File: config.mk
export PLATFORM = asap7
export DESIGN_NAME = lane_scheduler
export DESIGN_NICKNAME = d
export VERILOG_FILES = /design/src/rtl/lane_scheduler.sv
export SDC_FILE = /design/constraint.sdc
export NUM_CORES = 1
export LEC_CHECK = 0
export ABC_AREA = 1
export CELL_PAD_IN_SITES_DETAIL_PLACEMENT = 1
export CELL_PAD_IN_SITES_GLOBAL_PLACEMENT = 1
export CORE_MARGIN = 3
export CORE_UTILIZATION = 45
export CORNER = BC
export DETAILED_ROUTE_END_ITERATION = 12
export DONT_BUFFER_PORTS = 1
export PLACE_DENSITY = 0.79
export REMOVE_ABC_BUFFERS = 1
export SYNTH_ARGS = -nofsm -noshare
export SYNTH_HDL_FRONTEND = slang
export SYNTH_SLANG_ARGS = --single-unit
File: constraint.sdc
# times in ps, capacitances in fF
create_clock -name clk -period 339 [get_ports clk]
set_input_delay 16.95 -clock clk [delete_from_list [all_inputs] [get_ports clk]]
set_output_delay 16.95 -clock clk [all_outputs]
set_load 3 [all_outputs]
File: src/rtl/lane_scheduler.sv
// Intersection scheduler: picks one lane at a time from requests, densities, starvation
// and emergency inputs, grants it, tracks it back to red, then holds an all-red clearance.
module lane_scheduler #(
  parameter int unsigned NUM_LANES      = 4,
  parameter int unsigned ALL_RED_CYCLES = 3,
  parameter int unsigned MAX_SKIP       = 3,
  parameter int unsigned LEAVE_TIMEOUT  = 4
) (
  input  logic                         clk,
  input  logic                         reset,
  input  logic [NUM_LANES-1:0]         request,
  input  logic [2*NUM_LANES-1:0]       density,
  input  logic [NUM_LANES-1:0]         lane_red,
  input  logic                         emergency_valid,
  input  logic [$clog2(NUM_LANES)-1:0] emergency_lane,
  output logic [NUM_LANES-1:0]         grant,
  output logic [$clog2(NUM_LANES)-1:0] active_lane,
  output logic                         busy,
  output logic                         all_red,
  output logic                         fault
);

  localparam int unsigned LW = $clog2(NUM_LANES);

  typedef enum logic [2:0] {StSelect, StGrant, StWaitLeave, StWaitDone, StClear} state_e;

  state_e        state_q, state_d;
  logic [LW-1:0] active_q, active_d;
  logic [LW-1:0] last_q, last_d;
  logic [2:0]    skip_q [NUM_LANES];
  logic [2:0]    skip_d [NUM_LANES];
  logic [7:0]    tmo_q, tmo_d;
  logic [7:0]    clr_q, clr_d;
  logic          fault_q, fault_d;
  logic          all_red_q;

  logic [1:0]    dens [NUM_LANES];
  logic          emerg_ok;
  logic          any_req;
  logic [LW-1:0] winner;

  for (genvar g = 0; g < NUM_LANES; g++) begin : g_dens
    assign dens[g] = density[2*g +: 2];
  end

  // Out-of-range emergency lanes are treated as no emergency.
  assign emerg_ok = emergency_valid && (int'(emergency_lane) < NUM_LANES);
  assign any_req  = |request;

  // Winner search walks lanes in round-robin order starting just after last_q.
  always_comb begin
    logic [LW-1:0] idx;
    logic [LW-1:0] starve_idx;
    logic [LW-1:0] best_idx;
    logic [1:0]    best_dens;
    logic          found_starve;
    logic          found_dens;
    idx          = '0;
    starve_idx   = '0;
    best_idx     = '0;
    best_dens    = '0;
    found_starve = 1'b0;
    found_dens   = 1'b0;
    for (int k = 1; k <= NUM_LANES; k++) begin
      idx = LW'((int'(last_q) + k) % NUM_LANES);
      if (request[idx]) begin
        if (!found_starve && (skip_q[idx] == 3'(MAX_SKIP))) begin
          found_starve = 1'b1;
          starve_idx   = idx;
        end
        if (!found_dens || (dens[idx] > best_dens)) begin
          found_dens = 1'b1;
          best_dens  = dens[idx];
          best_idx   = idx;
        end
      end
    end
    if (emerg_ok) begin
      winner = emergency_lane;
    end else if (found_starve) begin
      winner = starve_idx;
    end else begin
      winner = best_idx;
    end
  end

  always_comb begin
    state_d  = state_q;
    active_d = active_q;
    last_d   = last_q;
    skip_d   = skip_q;
    tmo_d    = tmo_q;
    clr_d    = clr_q;
    fault_d  = fault_q;
    unique case (state_q)
      StSelect: begin
        if (any_req || emerg_ok) begin
          active_d = winner;
          state_d  = StGrant;
          for (int i = 0; i < NUM_LANES; i++) begin
            if (LW'(i) == winner) begin
              skip_d[i] = '0;
            end else if (request[i]) begin
              skip_d[i] = (skip_q[i] == 3'(MAX_SKIP)) ? skip_q[i] : skip_q[i] + 3'd1;
            end else begin
              skip_d[i] = '0;
            end
          end
        end
      end
      StGrant: begin
        last_d  = active_q;
        tmo_d   = '0;
        state_d = StWaitLeave;
      end
      StWaitLeave: begin
        if (!lane_red[active_q]) begin
          state_d = StWaitDone;
        end else begin
          tmo_d = tmo_q + 8'd1;
          if (tmo_q == 8'(LEAVE_TIMEOUT - 1)) begin
            fault_d = 1'b1;
            clr_d   = '0;
            state_d = StClear;
          end
        end
      end
      StWaitDone: begin
        if (lane_red[active_q]) begin
          clr_d   = '0;
          state_d = StClear;
        end
      end
      StClear: begin
        if (clr_q == 8'(ALL_RED_CYCLES - 1)) begin
          state_d = StSelect;
        end else begin
          clr_d = clr_q + 8'd1;
        end
      end
      default: state_d = StSelect;
    endcase
  end

  always_ff @(posedge clk or posedge reset) begin
    if (reset) begin
      state_q   <= StSelect;
      active_q  <= '0;
      last_q    <= LW'(NUM_LANES - 1);
      tmo_q     <= '0;
      clr_q     <= '0;
      fault_q   <= 1'b0;
      all_red_q <= 1'b1;
      for (int i = 0; i < NUM_LANES; i++) begin
        skip_q[i] <= '0;
      end
    end else begin
      state_q   <= state_d;
      active_q  <= active_d;
      last_q    <= last_d;
      tmo_q     <= tmo_d;
      clr_q     <= clr_d;
      fault_q   <= fault_d;
      all_red_q <= (state_d == StSelect) || (state_d == StClear);
      for (int i = 0; i < NUM_LANES; i++) begin
        skip_q[i] <= skip_d[i];
      end
    end
  end

  always_comb begin
    grant = '0;
    if (state_q == StGrant) begin
      grant[active_q] = 1'b1;
    end
  end

  assign busy        = (state_q != StSelect);
  assign all_red     = all_red_q;
  assign active_lane = active_q;
  assign fault       = fault_q;

endmodule

==> results of run 1 <==
[cell families (layout without fill, tap and decap cells)]
logic type | Yosys count | in the layout | synth area share, %
xor+xnor | 6 | 6 | 1.97
simple gates | 181 | 181 | 34.4
buf+inv | 92 | 174 | 9.11
compound gates | 115 | 115 | 25.7
flops | 37 | 37 | 28.7
other cells | 1 | 37 | 0.0896
[area by class of cell]
cell class,instances,area (um^2),area share (%)
repair buffers,84,7.61,12.6
inverters,84,3.70,6.13
tie cells,37,1.62,2.68
well taps,74,2.16,3.57
flip-flops and latches,37,14.0,23.2
multi-input cells,302,30.7,50.8
clock buffers,6,0.598,0.989
[synthesized netlist by cell type]
master                    n
BUFx2_ASAP7_75t_R         3
OR2x2_ASAP7_75t_R         4
AND4x1_ASAP7_75t_R        2
AO221x1_ASAP7_75t_R       1
AND2x2_ASAP7_75t_R       19
NAND2x1_ASAP7_75t_R      62
AND3x1_ASAP7_75t_R       27
NOR3x1_ASAP7_75t_R        2
NAND3x1_ASAP7_75t_R       6
NOR2x1_ASAP7_75t_R       48
OAI22x1_ASAP7_75t_R       1
BUFx3_ASAP7_75t_R         2
INVx1_ASAP7_75t_R        84
NAND2x2_ASAP7_75t_R       3
OR4x1_ASAP7_75t_R         3
OR3x1_ASAP7_75t_R         1
BUFx4f_ASAP7_75t_R        2
OAI21x1_ASAP7_75t_R      34
TIEHIx1_ASAP7_75t_R       1
AOI22x1_ASAP7_75t_R       1
BUFx6f_ASAP7_75t_R        1
AO21x1_ASAP7_75t_R       27
AOI21x1_ASAP7_75t_R      30
AO32x1_ASAP7_75t_R        2
XOR2x2_ASAP7_75t_R        1
XNOR2x2_ASAP7_75t_R       5
AND5x1_ASAP7_75t_R        2
AOI221x1_ASAP7_75t_R      1
OR5x1_ASAP7_75t_R         2
OA21x2_ASAP7_75t_R       18
DFFASRHQNx1_ASAP7_75t_R  37
[metal layers]
metal	up-vias	part of all wire [%]	global-route usage, %
M7	-	0	0
M6	0	0	0
M5	0	3.6	1.53
M4	25	11	2.43
M3	163	51	11.4
M2	2186	35	10.7
M1	1583	-	-
[worst min-delay path by stage]
| stage | from | endpoint | slack [ps] | cells after the start |
|---|---|---|---|---|
| after floorplan | request[1] | skip_q[8]$_DFFE_PP0P_ | 31 | 3 |
| after global placement | request[1] | skip_q[8]$_DFFE_PP0P_ | 35 | 3 |
| after detailed placement | request[1] | skip_q[8]$_DFFE_PP0P_ | 35 | 3 |
| after CTS | request[2] | skip_q[4]$_DFFE_PP0P_ | 1 | 5 |
| after global routing | request[2] | skip_q[3]$_DFFE_PP0P_ | 2 | 5 |
| final | request[2] | skip_q[3]$_DFFE_PP0P_ | 3 | 5 |
[through the flow]
| stage | worst slack (ps) | std cells | area [um^2] | TNS (ps) |
|---|---|---|---|---|
| after floorplan | -159 | 460 | 49.6 | -2044 |
| after global placement | -35.0 | 598 | 57.6 | -390 |
| after detailed placement | -45.1 | 598 | 57.6 | -520 |
| after CTS | -36.0 | 621 | 60.0 | -415 |
| after global routing | -53.0 | 624 | 60.4 | -623 |
| final | -41.1 | 624 | 60.4 | -449 |
[registers in the layout, indices dropped and copies added, names as in the netlist]
name         cells
skip_q          12
clr_q            8
fault            1
all_red          1
state_q          3
active_lane      2
last_q           2
tmo_q            8
[repair_timing]
| action | 4_1_cts | 5_1_grt |
|---|---|---|
| hold endpoints to repair | 16 | 0 |
| setup endpoints to repair | 14 | 15 |
| pin swaps | 28 | 15 |
| gates cloned | 1 | 0 |
| hold buffers | 5 | 0 |
| setup buffers | 13 | 4 |
| resized for setup | 7 | 2 |
[power groups by stage]
stage | logic, uW | clock network [uW] | registers (uW)
2_1_floorplan | 1060 | 0 | 243
3_3_place_gp | 1450 | 0 | 222
3_5_place_dp | 1470 | 0 | 224
4_1_cts | 1570 | 94.6 | 220
5_1_grt | 1680 | 99.9 | 223
6_report | 1610 | 92.2 | 219
[worst max-delay path: stages (launching register included)]
cell and delay [ps]:
DFFASRHQNx1_ASAP7_75t_R 54, BUFx6f_ASAP7_75t_R 21, XOR2x2_ASAP7_75t_R 31, OAI21x1_ASAP7_75t_R 14
NAND2x2_ASAP7_75t_R 18, OAI21x1_ASAP7_75t_R 13, INVx1_ASAP7_75t_R 10, OAI21x1_ASAP7_75t_R 11
BUFx3_ASAP7_75t_R 17, NAND3x2_ASAP7_75t_R 11, AOI21x1_ASAP7_75t_R 10, OAI21x1_ASAP7_75t_R 14
NOR2x1_ASAP7_75t_R 12, OAI21x1_ASAP7_75t_R 18, AOI21x1_ASAP7_75t_R 11, OR2x2_ASAP7_75t_R 19
AOI21x1_ASAP7_75t_R 18, BUFx3_ASAP7_75t_R 19, AOI21x1_ASAP7_75t_R 8, AOI21x1_ASAP7_75t_R 13
NAND2x1_ASAP7_75t_R 10, NAND2x1_ASAP7_75t_R 9
==> results.cfg, run 1 <==
[die]
design.core.area_um2 = 104
die_width_um = 16.4
start_util_pct = 47.1
die_area_um2 = 269
ioPinCount = 30
die-height_um = 16.4
placement_rows = 37

[pwr]
pwr-share-clk_pct = 4.8
net-switching-power_uw = 984
power_per_cell_area_mw_per_mm2 = 31700
swShare_pct = 51.3
p_comb_share_pct = 83.8
ir_drop_uv = 14200
design_internal_power_uw = 933
design_power_total_uw = 1920
power.sequential.fraction_pct = 11.4
total_leakage_power_uw = 0.0335

[timing]
timing.final.max_slew_violations = 0
worst_clock_skew_ps = 4.32
worstMarginPinSlew_ps = 153
timing.fmax_ghz = 2.63
report.final.setup_viol = 14
fin_crit_ps = 380
hold_ws_ps = 3.14
final_critical_path_setup_slack_ps = -41.1
max_slew_headroom_pct = 52.1
layout_worst_path_cycle_share_pct = 112
rsz0062_at_grt = true
final-hold-violation-count = 0

[worst_setup_path]
ff2ff_setup_slack_ps = -41
critical_path.max_fanout = 5
worst_setup_path_end_kind = flip-flop
critPathLaunchType = flip-flop
crit_end = skip_q[0]$_DFFE_PP0P_
crit_type = flip-flop to flip-flop
critPathRequiredTime_ps = 364
rr_endpoint = skip_q[0]$_DFFE_PP0P_
worst-endpoint-arrival_ps = 405
critPathLaunch = last_q[0]$_DFFE_PP1P_
rr_startpoint = last_q[0]$_DFFE_PP1P_
rr_worst_depth = 21

[synthesis]
yosysUniqueCellTypes = 31
synth_area_um2 = 48.8
netlist_top_cells_area = DFFASRHQNx1_ASAP7_75t_R 29%, NAND2x1_ASAP7_75t_R 11%, NOR2x1_ASAP7_75t_R 8.6%, OAI21x1_ASAP7_75t_R 8.1%, INVx1_ASAP7_75t_R 7.5%
synth_top_cell_by_area = DFFASRHQNx1_ASAP7_75t_R
ys.warnings.count = 1
share_of_the_yosys_chip_area_belonging_to_registers_pct = 28.7
synth-seq-cells = 37
synth_top_area_share_pct = 28.7
synthCells = 432
mean_cell_area_of_the_mapped_netlist_um2 = 0.113

[clock_network]
clock_root_buffer = BUFx2_ASAP7_75t_R
maximum_level_of_the_cts_h_tree = 2
cts_inserted_buffers = 5
tritoncts = done
cts.sink_count = 37
clk-insertion-delay-late_ps = 39
cts.reportedPaths.clkPinSlew_ps = 24
max-clock-path-buffers = 2

[layout]
nNetsFinal = 572
areaGrowthSynthToFinish_pct = 23.8
final_common_cell = INVx1_ASAP7_75t_R
finalCoreUtilization_pct = 58.3
n_fill_cell = 844
commonest_cells_after_routing_fill_and_taps_aside = 82 x INVx1_ASAP7_75t_R, 74 x BUFx3_ASAP7_75t_R, 57 x NAND2x1_ASAP7_75t_R
drive_gt1_share_pct = 26.9
n_antenna_cell = 0

[status]
outcome = finished, violations left
failed_checks = negative setup slack

[global_route]
gr-usage-all-layers_pct = 5.40
grt_max_degree = 25
gr-total-overflow = 0
number_of_global_route_vias_before_repair = 4022
grt_pass1_wl_um = 1920

[placed_design]
dp_hpwl_um = 917
buffers_added_on_ports = 0
replace_congestion = 0.544

[min_path]
min_path_type = input port to flip-flop

[detailed_routing]
number_of_drc_violations_after_detailed_routing = 0
routed-wl-m4_um = 129
detailedRoute.firstPassIterationCount = 4
wl_m3_um = 611
post_drt_via_cell_ratio = 6.34
total_detailed_routing_wirelength_um = 1200
violation_count_after_the_first_detailed_routing_iteration = 61
antenna_violating_nets_post_route = 0
wire_per_inst_um = 1.92
m2_length_um = 414
via_count = 3957

[flow_run]
max-cap-violations = 0
Power figures use the tool's default switching activity.
==> run 2: changes to the inputs <==
--- a/config.mk
+++ b/config.mk
@@ -5,15 +5,15 @@
 export SDC_FILE = /design/constraint.sdc
 export NUM_CORES = 1
 export LEC_CHECK = 0
-export ABC_AREA = 1
 export CELL_PAD_IN_SITES_DETAIL_PLACEMENT = 1
 export CELL_PAD_IN_SITES_GLOBAL_PLACEMENT = 1
 export CORE_MARGIN = 3
-export CORE_UTILIZATION = 45
+export CORE_UTILIZATION = 46
 export CORNER = BC
 export DETAILED_ROUTE_END_ITERATION = 12
 export DONT_BUFFER_PORTS = 1
-export PLACE_DENSITY = 0.79
+export HOLD_SLACK_MARGIN = 6.0
+export PLACE_DENSITY = 0.78
 export REMOVE_ABC_BUFFERS = 1
 export SYNTH_ARGS = -nofsm -noshare
 export SYNTH_HDL_FRONTEND = slang
==> run 2 against run 1 <==
  * The run now ends clean
  * Count of clock-buffer cells in the layout unchanged
  * Global-route usage is 0.43 points lower
  * Combinational power down 27%
  * Cell count shrank 17%
  * Clock skew rose by 0.082 ps
  * Critical path type unchanged
  * Critical endpoint is now skip_q[4]$_DFFE_PP0P_
  * Largest cell class unchanged
==> results.cfg, run 2 <==
[layout]
largest_register_ffs = 12
finalCoreUtilization_pct = 52.3
n_fill_cell = 792
finish.cell_count_without_fillers = 520
top_register = skip_q
area_taken_by_flip_flops_and_latches_um2 = 14.0
drive_gt1_share_pct = 34.0
commonest_cells_after_routing_fill_and_taps_aside = 37 x DFFASRHQNx1_ASAP7_75t_R, 37 x TIEHIx1_ASAP7_75t_R, 36 x AND2x2_ASAP7_75t_R
nNetsFinal = 464
n_antenna_cell = 0
areaGrowthSynthToFinish_pct = 10.8
multi_input_comb_area_um2 = 33.5
reg.largest.list = skip_q (12), clr_q (8), tmo_q (8)

[clock_network]
cts_inserted_buffers = 5
maximum_level_of_the_cts_h_tree = 2
clk-insertion-delay-late_ps = 40
max-clock-path-buffers = 2
tritoncts = done
clock_root_buffer = BUFx2_ASAP7_75t_R
cts.reportedPaths.clkPinSlew_ps = 29
cts.sink_count = 37

[detailed_routing]
wire_per_inst_um = 2.21
detailedRoute.firstPassIterationCount = 3
post_drt_via_cell_ratio = 7.45
total_detailed_routing_wirelength_um = 1150
via_count = 3876
number_of_drc_violations_after_detailed_routing = 0
violation_count_after_the_first_detailed_routing_iteration = 98
antenna_violating_nets_post_route = 0

[die]
die_area_um2 = 272
start_util_pct = 47.2
die-height_um = 16.5
design.core.area_um2 = 107
die_width_um = 16.5
ioPinCount = 30
placement_rows = 38

[synthesis]
synthXorXnorAreaFrac_pct = 1.90
yosysUniqueCellTypes = 40
synth-seq-cells = 37
synth_top_cells_by_count = 37 x DFFASRHQNx1_ASAP7_75t_R, 36 x AND2x2_ASAP7_75t_R, 34 x INVx1_ASAP7_75t_R
largest_family_of_logic_cells_by_synthesized_area = compound AO/OA/AOI/OAI gates
area_fraction_in_compound_gates_after_synthesis_pct = 36.5
post_synth_and_or_nand_nor_area_fraction_pct = 27.3
synth_top_cell_by_area = DFFASRHQNx1_ASAP7_75t_R
ys.warnings.count = 1
post-synth-top-count-cell = DFFASRHQNx1_ASAP7_75t_R
synthCells = 394
synthAdderAreaFrac_pct = 0.259
share_of_the_yosys_chip_area_belonging_to_registers_pct = 27.7
synth_top_area_share_pct = 27.7
synth-main-ff-cell = DFFASRHQNx1_ASAP7_75t_R
asyncSetResetFlopFracSynth_pct = 100
synth_area_um2 = 50.7
netlist_top_cells_area = DFFASRHQNx1_ASAP7_75t_R 28%, AND2x2_ASAP7_75t_R 6.2%, OA211x2_ASAP7_75t_R 5.7%, AO211x2_ASAP7_75t_R 5.1%, NAND2x1_ASAP7_75t_R 5.0%
mean_cell_area_of_the_mapped_netlist_um2 = 0.129

[timing]
rsz0062_at_grt = false
layout_worst_path_cycle_share_pct = 97.6
report.final.setup_viol = 0
max_slew_headroom_pct = 51.0
fin_crit_ps = 331
timing.fmax_ghz = 3.02
timing.final.max_slew_violations = 0
worst_clock_skew_ps = 4.40
worstMarginPinSlew_ps = 157
final-hold-violation-count = 0

[flow_run]
max-cap-violations = 0

[global_route]
gr-usage-all-layers_pct = 4.96
grt_pass1_wl_um = 1810
gr-total-overflow = 0
grt_max_degree = 37
number_of_global_route_vias_before_repair = 3677

[worst_setup_path]
ff2ff_setup_slack_ps = 8
cp_slowest_cell = DFFASRHQNx1_ASAP7_75t_R
critPathMaxStageDelay_ps = 52
worst_setup_path_end_kind = flip-flop
critPathLaunchType = flip-flop
crit_type = flip-flop to flip-flop
rr_worst_depth = 11
critical_path.max_fanout = 18
critPathRequiredTime_ps = 367
chain_of_cells_forming_the_critical_path = BUFx10 > NAND2x1 > OA211x2 > OR4x2 > OA211x2 > OAI21x1 > OA31x2 > OA222x2 > OA31x2 > OA21x2 > AO21x1
worst-endpoint-arrival_ps = 358

[placed_design]
replace_congestion = 0.548
dp_cells = 499
buffers_added_on_ports = 0
dp_hpwl_um = 856

[pwr]
swShare_pct = 49.3
total_leakage_power_uw = 0.0286
pwr-share-clk_pct = 6.2
power_per_cell_area_mw_per_mm2 = 27600
power.sequential.fraction_pct = 18.2
net-switching-power_uw = 764
p_comb_share_pct = 75.6
ir_drop_uv = 7320
design_internal_power_uw = 786

[min_path]
min_path_type = input port to asynchronous set/reset pin

[status]
outcome = finished, final reports clean
-- run 2: final cells by class --
class	instances	area share (%)
Multi-Input combinational cell	300	59.6
Tie cell	37	2.88
Timing Repair Buffer	27	4.62
Sequential cell	37	25.0
Clock inverter	2	0.285
Tap cell	76	3.94
Clock buffer	6	0.960
Inverter	35	2.75
-- run 2: cells by family (layout without fill, tap and decap cells) --
family,after synthesis,count (layout)
compound gates,142,142
xor+xnor,6,6
other cells,1,37
buf+inv,56,70
simple gates,151,151
fa+ha+maj,1,1
flops,37,37
-- run 2: power by group through the flow --
| stage | sequential, uW | clock, uW | combinational (uW) |
|---|---|---|---|
| after global routing | 288 | 102 | 1220 |
| after detailed placement | 286 | 0 | 1140 |
| after global placement | 284 | 0 | 1130 |
| after floorplan | 313 | 0 | 963 |
| after CTS | 281 | 97.2 | 1150 |
| final | 282 | 96.6 | 1170 |
-- run 2: path summary, 6_finish.rpt --
path / startpoint / end
setup / recovery: last_q[1]$_DFFE_PP1P_ / skip_q[4]$_DFFE_PP0P_
hold / removal: reset / clr_q[5]$_DFFE_PP0P_
setup reg to reg: last_q[1]$_DFFE_PP1P_ / skip_q[4]$_DFFE_PP0P_
hold reg to reg: skip_q[1]$_DFFE_PP0P_ / skip_q[1]$_DFFE_PP0P_
max in group asynchronous: reset / tmo_q[2]$_DFFE_PP0P_
min in group clk: request[1] / skip_q[7]$_DFFE_PP0P_
-- run 2: critical path, delay by kind of cell, from the launching register on --
kind | cells | cell delay [ps]
AO/OA/AOI/OAI | 8 | 187
flip-flops | 1 | 52
buffers and inverters | 1 | 25
AND/OR/NAND/NOR | 2 | 51
-- run 2: layer usage --
metal  up-vias  routed length, um  global-route usage (%)  part of all wire, %
M1        1480                  -                       -                    -
M2        2202                453                    11.1                   39
M3         169                556                    9.95                   48
M4          25                113                    2.17                  9.9
M5           0                 23                   0.827                  2.0
M6           0                  0                       0                    0
M7           -                  0                       0                    0
-- run 2: what timing repair did --
item,4_1_cts,5_1_grt
setup buffers,0,1
endpoints found under the hold margin,33,0
hold buffers,10,0
setup endpoints to repair,0,5
gates resized for setup,0,3
-- run 2: metrics by stage --
stage	setup slack (ps)	hold WS [ps]	TNS (ps)	total power [uW]	area, um^2
global route	0.892	6.97	0	1610	56.2
floorplan	-111	26.6	-1446	1280	50.6
detailed placement	9.99	30.4	0	1420	54.3
finish	8.13	6.89	0	1550	56.2
global placement	14.9	30.0	0	1410	54.3
CTS	7.10	6.19	0	1530	55.7
==> run 3: changes to the inputs <==
--- a/config.mk
+++ b/config.mk
@@ -8,12 +8,12 @@
 export CELL_PAD_IN_SITES_DETAIL_PLACEMENT = 1
 export CELL_PAD_IN_SITES_GLOBAL_PLACEMENT = 1
 export CORE_MARGIN = 3
-export CORE_UTILIZATION = 46
+export CORE_UTILIZATION = 51
 export CORNER = BC
 export DETAILED_ROUTE_END_ITERATION = 12
 export DONT_BUFFER_PORTS = 1
 export HOLD_SLACK_MARGIN = 6.0
-export PLACE_DENSITY = 0.78
+export PLACE_DENSITY = 0.82
 export REMOVE_ABC_BUFFERS = 1
 export SYNTH_ARGS = -nofsm -noshare
 export SYNTH_HDL_FRONTEND = slang
==> constraint.sdc (replaced) <==
# times in ps, capacitances in fF
create_clock -name clk -period 360 [get_ports clk]
set_input_delay 18 -clock clk [delete_from_list [all_inputs] [get_ports clk]]
set_output_delay 18 -clock clk [all_outputs]
set_load 3 [all_outputs]
==> run 3 against run 2 <==
  * Clock skew is 0.64 ps lower
  * Register-to-register slack better by 6 ps
  * Fmax is 4.4% lower
  * Die area is 6.3% lower
  * Sequential power is 6% lower
  * Critical path type unchanged
  * Critical endpoint is now skip_q[1]$_DFFE_PP0P_
==> results.cfg, run 3 (synthesized netlist as in run 2, its figures left out) <==
[clock_network]
max-clock-path-buffers = 2
maximum_level_of_the_cts_h_tree = 2
tritoncts = done
post_cts_setup_repair_buffer_count = 0
cts_inserted_buffers = 5
clk-insertion-delay-late_ps = 39
cts.reportedPaths.clkPinSlew_ps = 26
cts.sink_count = 37
clock_root_buffer = BUFx2_ASAP7_75t_R

[detailed_routing]
antenna_violating_nets_post_route = 0
routed-wl-m4_um = 109
detailedRoute.firstPassIterationCount = 4
post_drt_via_cell_ratio = 7.56
m2_length_um = 419
total_detailed_routing_wirelength_um = 1130
wl_m3_um = 580
via_count = 3801
violation_count_after_the_first_detailed_routing_iteration = 91
wire_per_inst_um = 2.25
number_of_drc_violations_after_detailed_routing = 0

[placed_design]
dp_hpwl_um = 873
dp_cells = 488
place_worst_setup_slack_ps = 22.6
buffers_added_on_ports = 0
replace_congestion = 0.550

[timing]
hold_ws_ps = 7.49
timing.final.max_slew_violations = 0
report.final.setup_viol = 0
timing.fmax_ghz = 2.89
worstMarginPinSlew_ps = 162
max_slew_headroom_pct = 49.5
final-hold-violation-count = 0
layout_worst_path_cycle_share_pct = 96.2
final_critical_path_setup_slack_ps = 13.8
rsz0062_at_grt = false
fin_crit_ps = 346
worst_clock_skew_ps = 3.76

[die]
ioPinCount = 30
start_util_pct = 52.5
die_area_um2 = 255
die-height_um = 16.0
die_width_um = 16.0
design.core.area_um2 = 96.6
placement_rows = 36

[status]
outcome = finished, final reports clean

[layout]
n_antenna_cell = 0
nNetsFinal = 451
drive_gt1_share_pct = 31.8
n_fill_cell = 714
finish.cell_count_without_fillers = 503
largest_register_ffs = 12
reg.largest.list = skip_q (12), clr_q (8), tmo_q (8)
commonest_cells_after_routing_fill_and_taps_aside = 37 x DFFASRHQNx1_ASAP7_75t_R, 37 x TIEHIx1_ASAP7_75t_R, 36 x AND2x2_ASAP7_75t_R
finalCoreUtilization_pct = 56.7
top_register = skip_q
areaGrowthSynthToFinish_pct = 7.96

[global_route]
grtUsagem4_pct = 1.91
gr-usage-m2_pct = 11.0
gr-usage-all-layers_pct = 5.10
m3_usage_pct = 10.8
grt_max_degree = 42
number_of_global_route_vias_before_repair = 3559
gr-total-overflow = 0
busiest_metal_layer_after_global_routing = M2
grt_pass1_wl_um = 1780

[worst_setup_path]
cp_slowest_cell = DFFASRHQNx1_ASAP7_75t_R
crit_type = flip-flop to flip-flop
critPathLaunchType = flip-flop
critical_path.max_fanout = 41
critPathMostFrequentCell = OA31x2_ASAP7_75t_R
critPathMaxStageDelay_ps = 49
cp_delay_by_family_top = compound AO/OA/AOI/OAI gates
critPathRequiredTime_ps = 385
worst-endpoint-arrival_ps = 371
worst-path-buf-inv = 1
chain_of_cells_forming_the_critical_path = BUFx6f > NAND2x1 > OA211x2 > OR4x2 > NAND3x1 > AND4x1 > OA31x2 > OA222x2 > OA31x2 > NOR2x1 > OAI22x1
worst_setup_path_end_kind = flip-flop

[pwr]
design_power_total_uw = 1410
ir_drop_uv = 5890
power_per_cell_area_mw_per_mm2 = 25800
total_leakage_power_uw = 0.0275

[flow_run]
max-cap-violations = 0

[min_path]
min_path_type = input port to flip-flop
run 3: changes by cell type in the layout (fill, tap and decap cells not counted), sizes merged:
cell  previous run  this run
BUF             33        20
run 3: layout make-up:
class	count	area [um^2]	share of cell area, %
Inverter	35	1.55	2.82
Timing Repair Buffer	14	1.30	2.37
Clock inverter	2	0.146	0.266
Tap cell	72	2.10	3.83
Sequential cell	37	14.0	25.6
Tie cell	37	1.62	2.96
Clock buffer	6	0.598	1.09
Multi-Input combinational cell	300	33.4	61.0
run 3: layer usage:
layer | vias to the layer above | share of wire [%]
M1 | 1454 | -
M2 | 2148 | 37
M3 | 173 | 51
M4 | 26 | 9.6
M5 | 0 | 1.9
M6 | 0 | 0
M7 | - | 0
run 3: path summary, 6_finish.rpt:
| check | startpoint | to | slack, ps | cells past startpoint |
|---|---|---|---|---|
| min reg2reg | clr_q[0]$_DFFE_PP0P_ | clr_q[0]$_DFFE_PP0P_ | 42 | 1 |
| min in group asynchronous | reset | skip_q[4]$_DFFE_PP0P_ | 16 | 2 |
| max in group asynchronous | reset | skip_q[10]$_DFFE_PP0P_ | 270 | 3 |
| max | last_q[1]$_DFFE_PP1P_ | skip_q[1]$_DFFE_PP0P_ | 14 | 11 |
| min | lane_red[2] | state_q[0]$_DFF_PP0_ | 7 | 3 |
| max reg2reg | last_q[1]$_DFFE_PP1P_ | skip_q[1]$_DFFE_PP0P_ | 14 | 11 |
run 3: worst min-delay path: stages:
cell and delay [ps]:
AO211x2_ASAP7_75t_R 20, NAND2x1_ASAP7_75t_R 7, AO21x1_ASAP7_75t_R 15
run 3: power by group:
group          switching [uW]  total (uW)  internal (uW)
Clock                    54.4        95.1           40.7
Sequential               66.0         265            199
Combinational             582        1050            470
Total                     702        1410            710
run 3: stage by stage:
stage               setup TNS (ps)  area, um^2
CTS                              0        54.8
detailed placement               0        53.5
global route                     0        54.8
floorplan                    -1152        50.6
finish                           0        54.8
global placement                 0        53.5
run 3: timing repair:
item / CTS / global route
gates resized for setup: 0 / 0
endpoints found under the hold margin: 18 / 0
hold buffers: 7 / 0
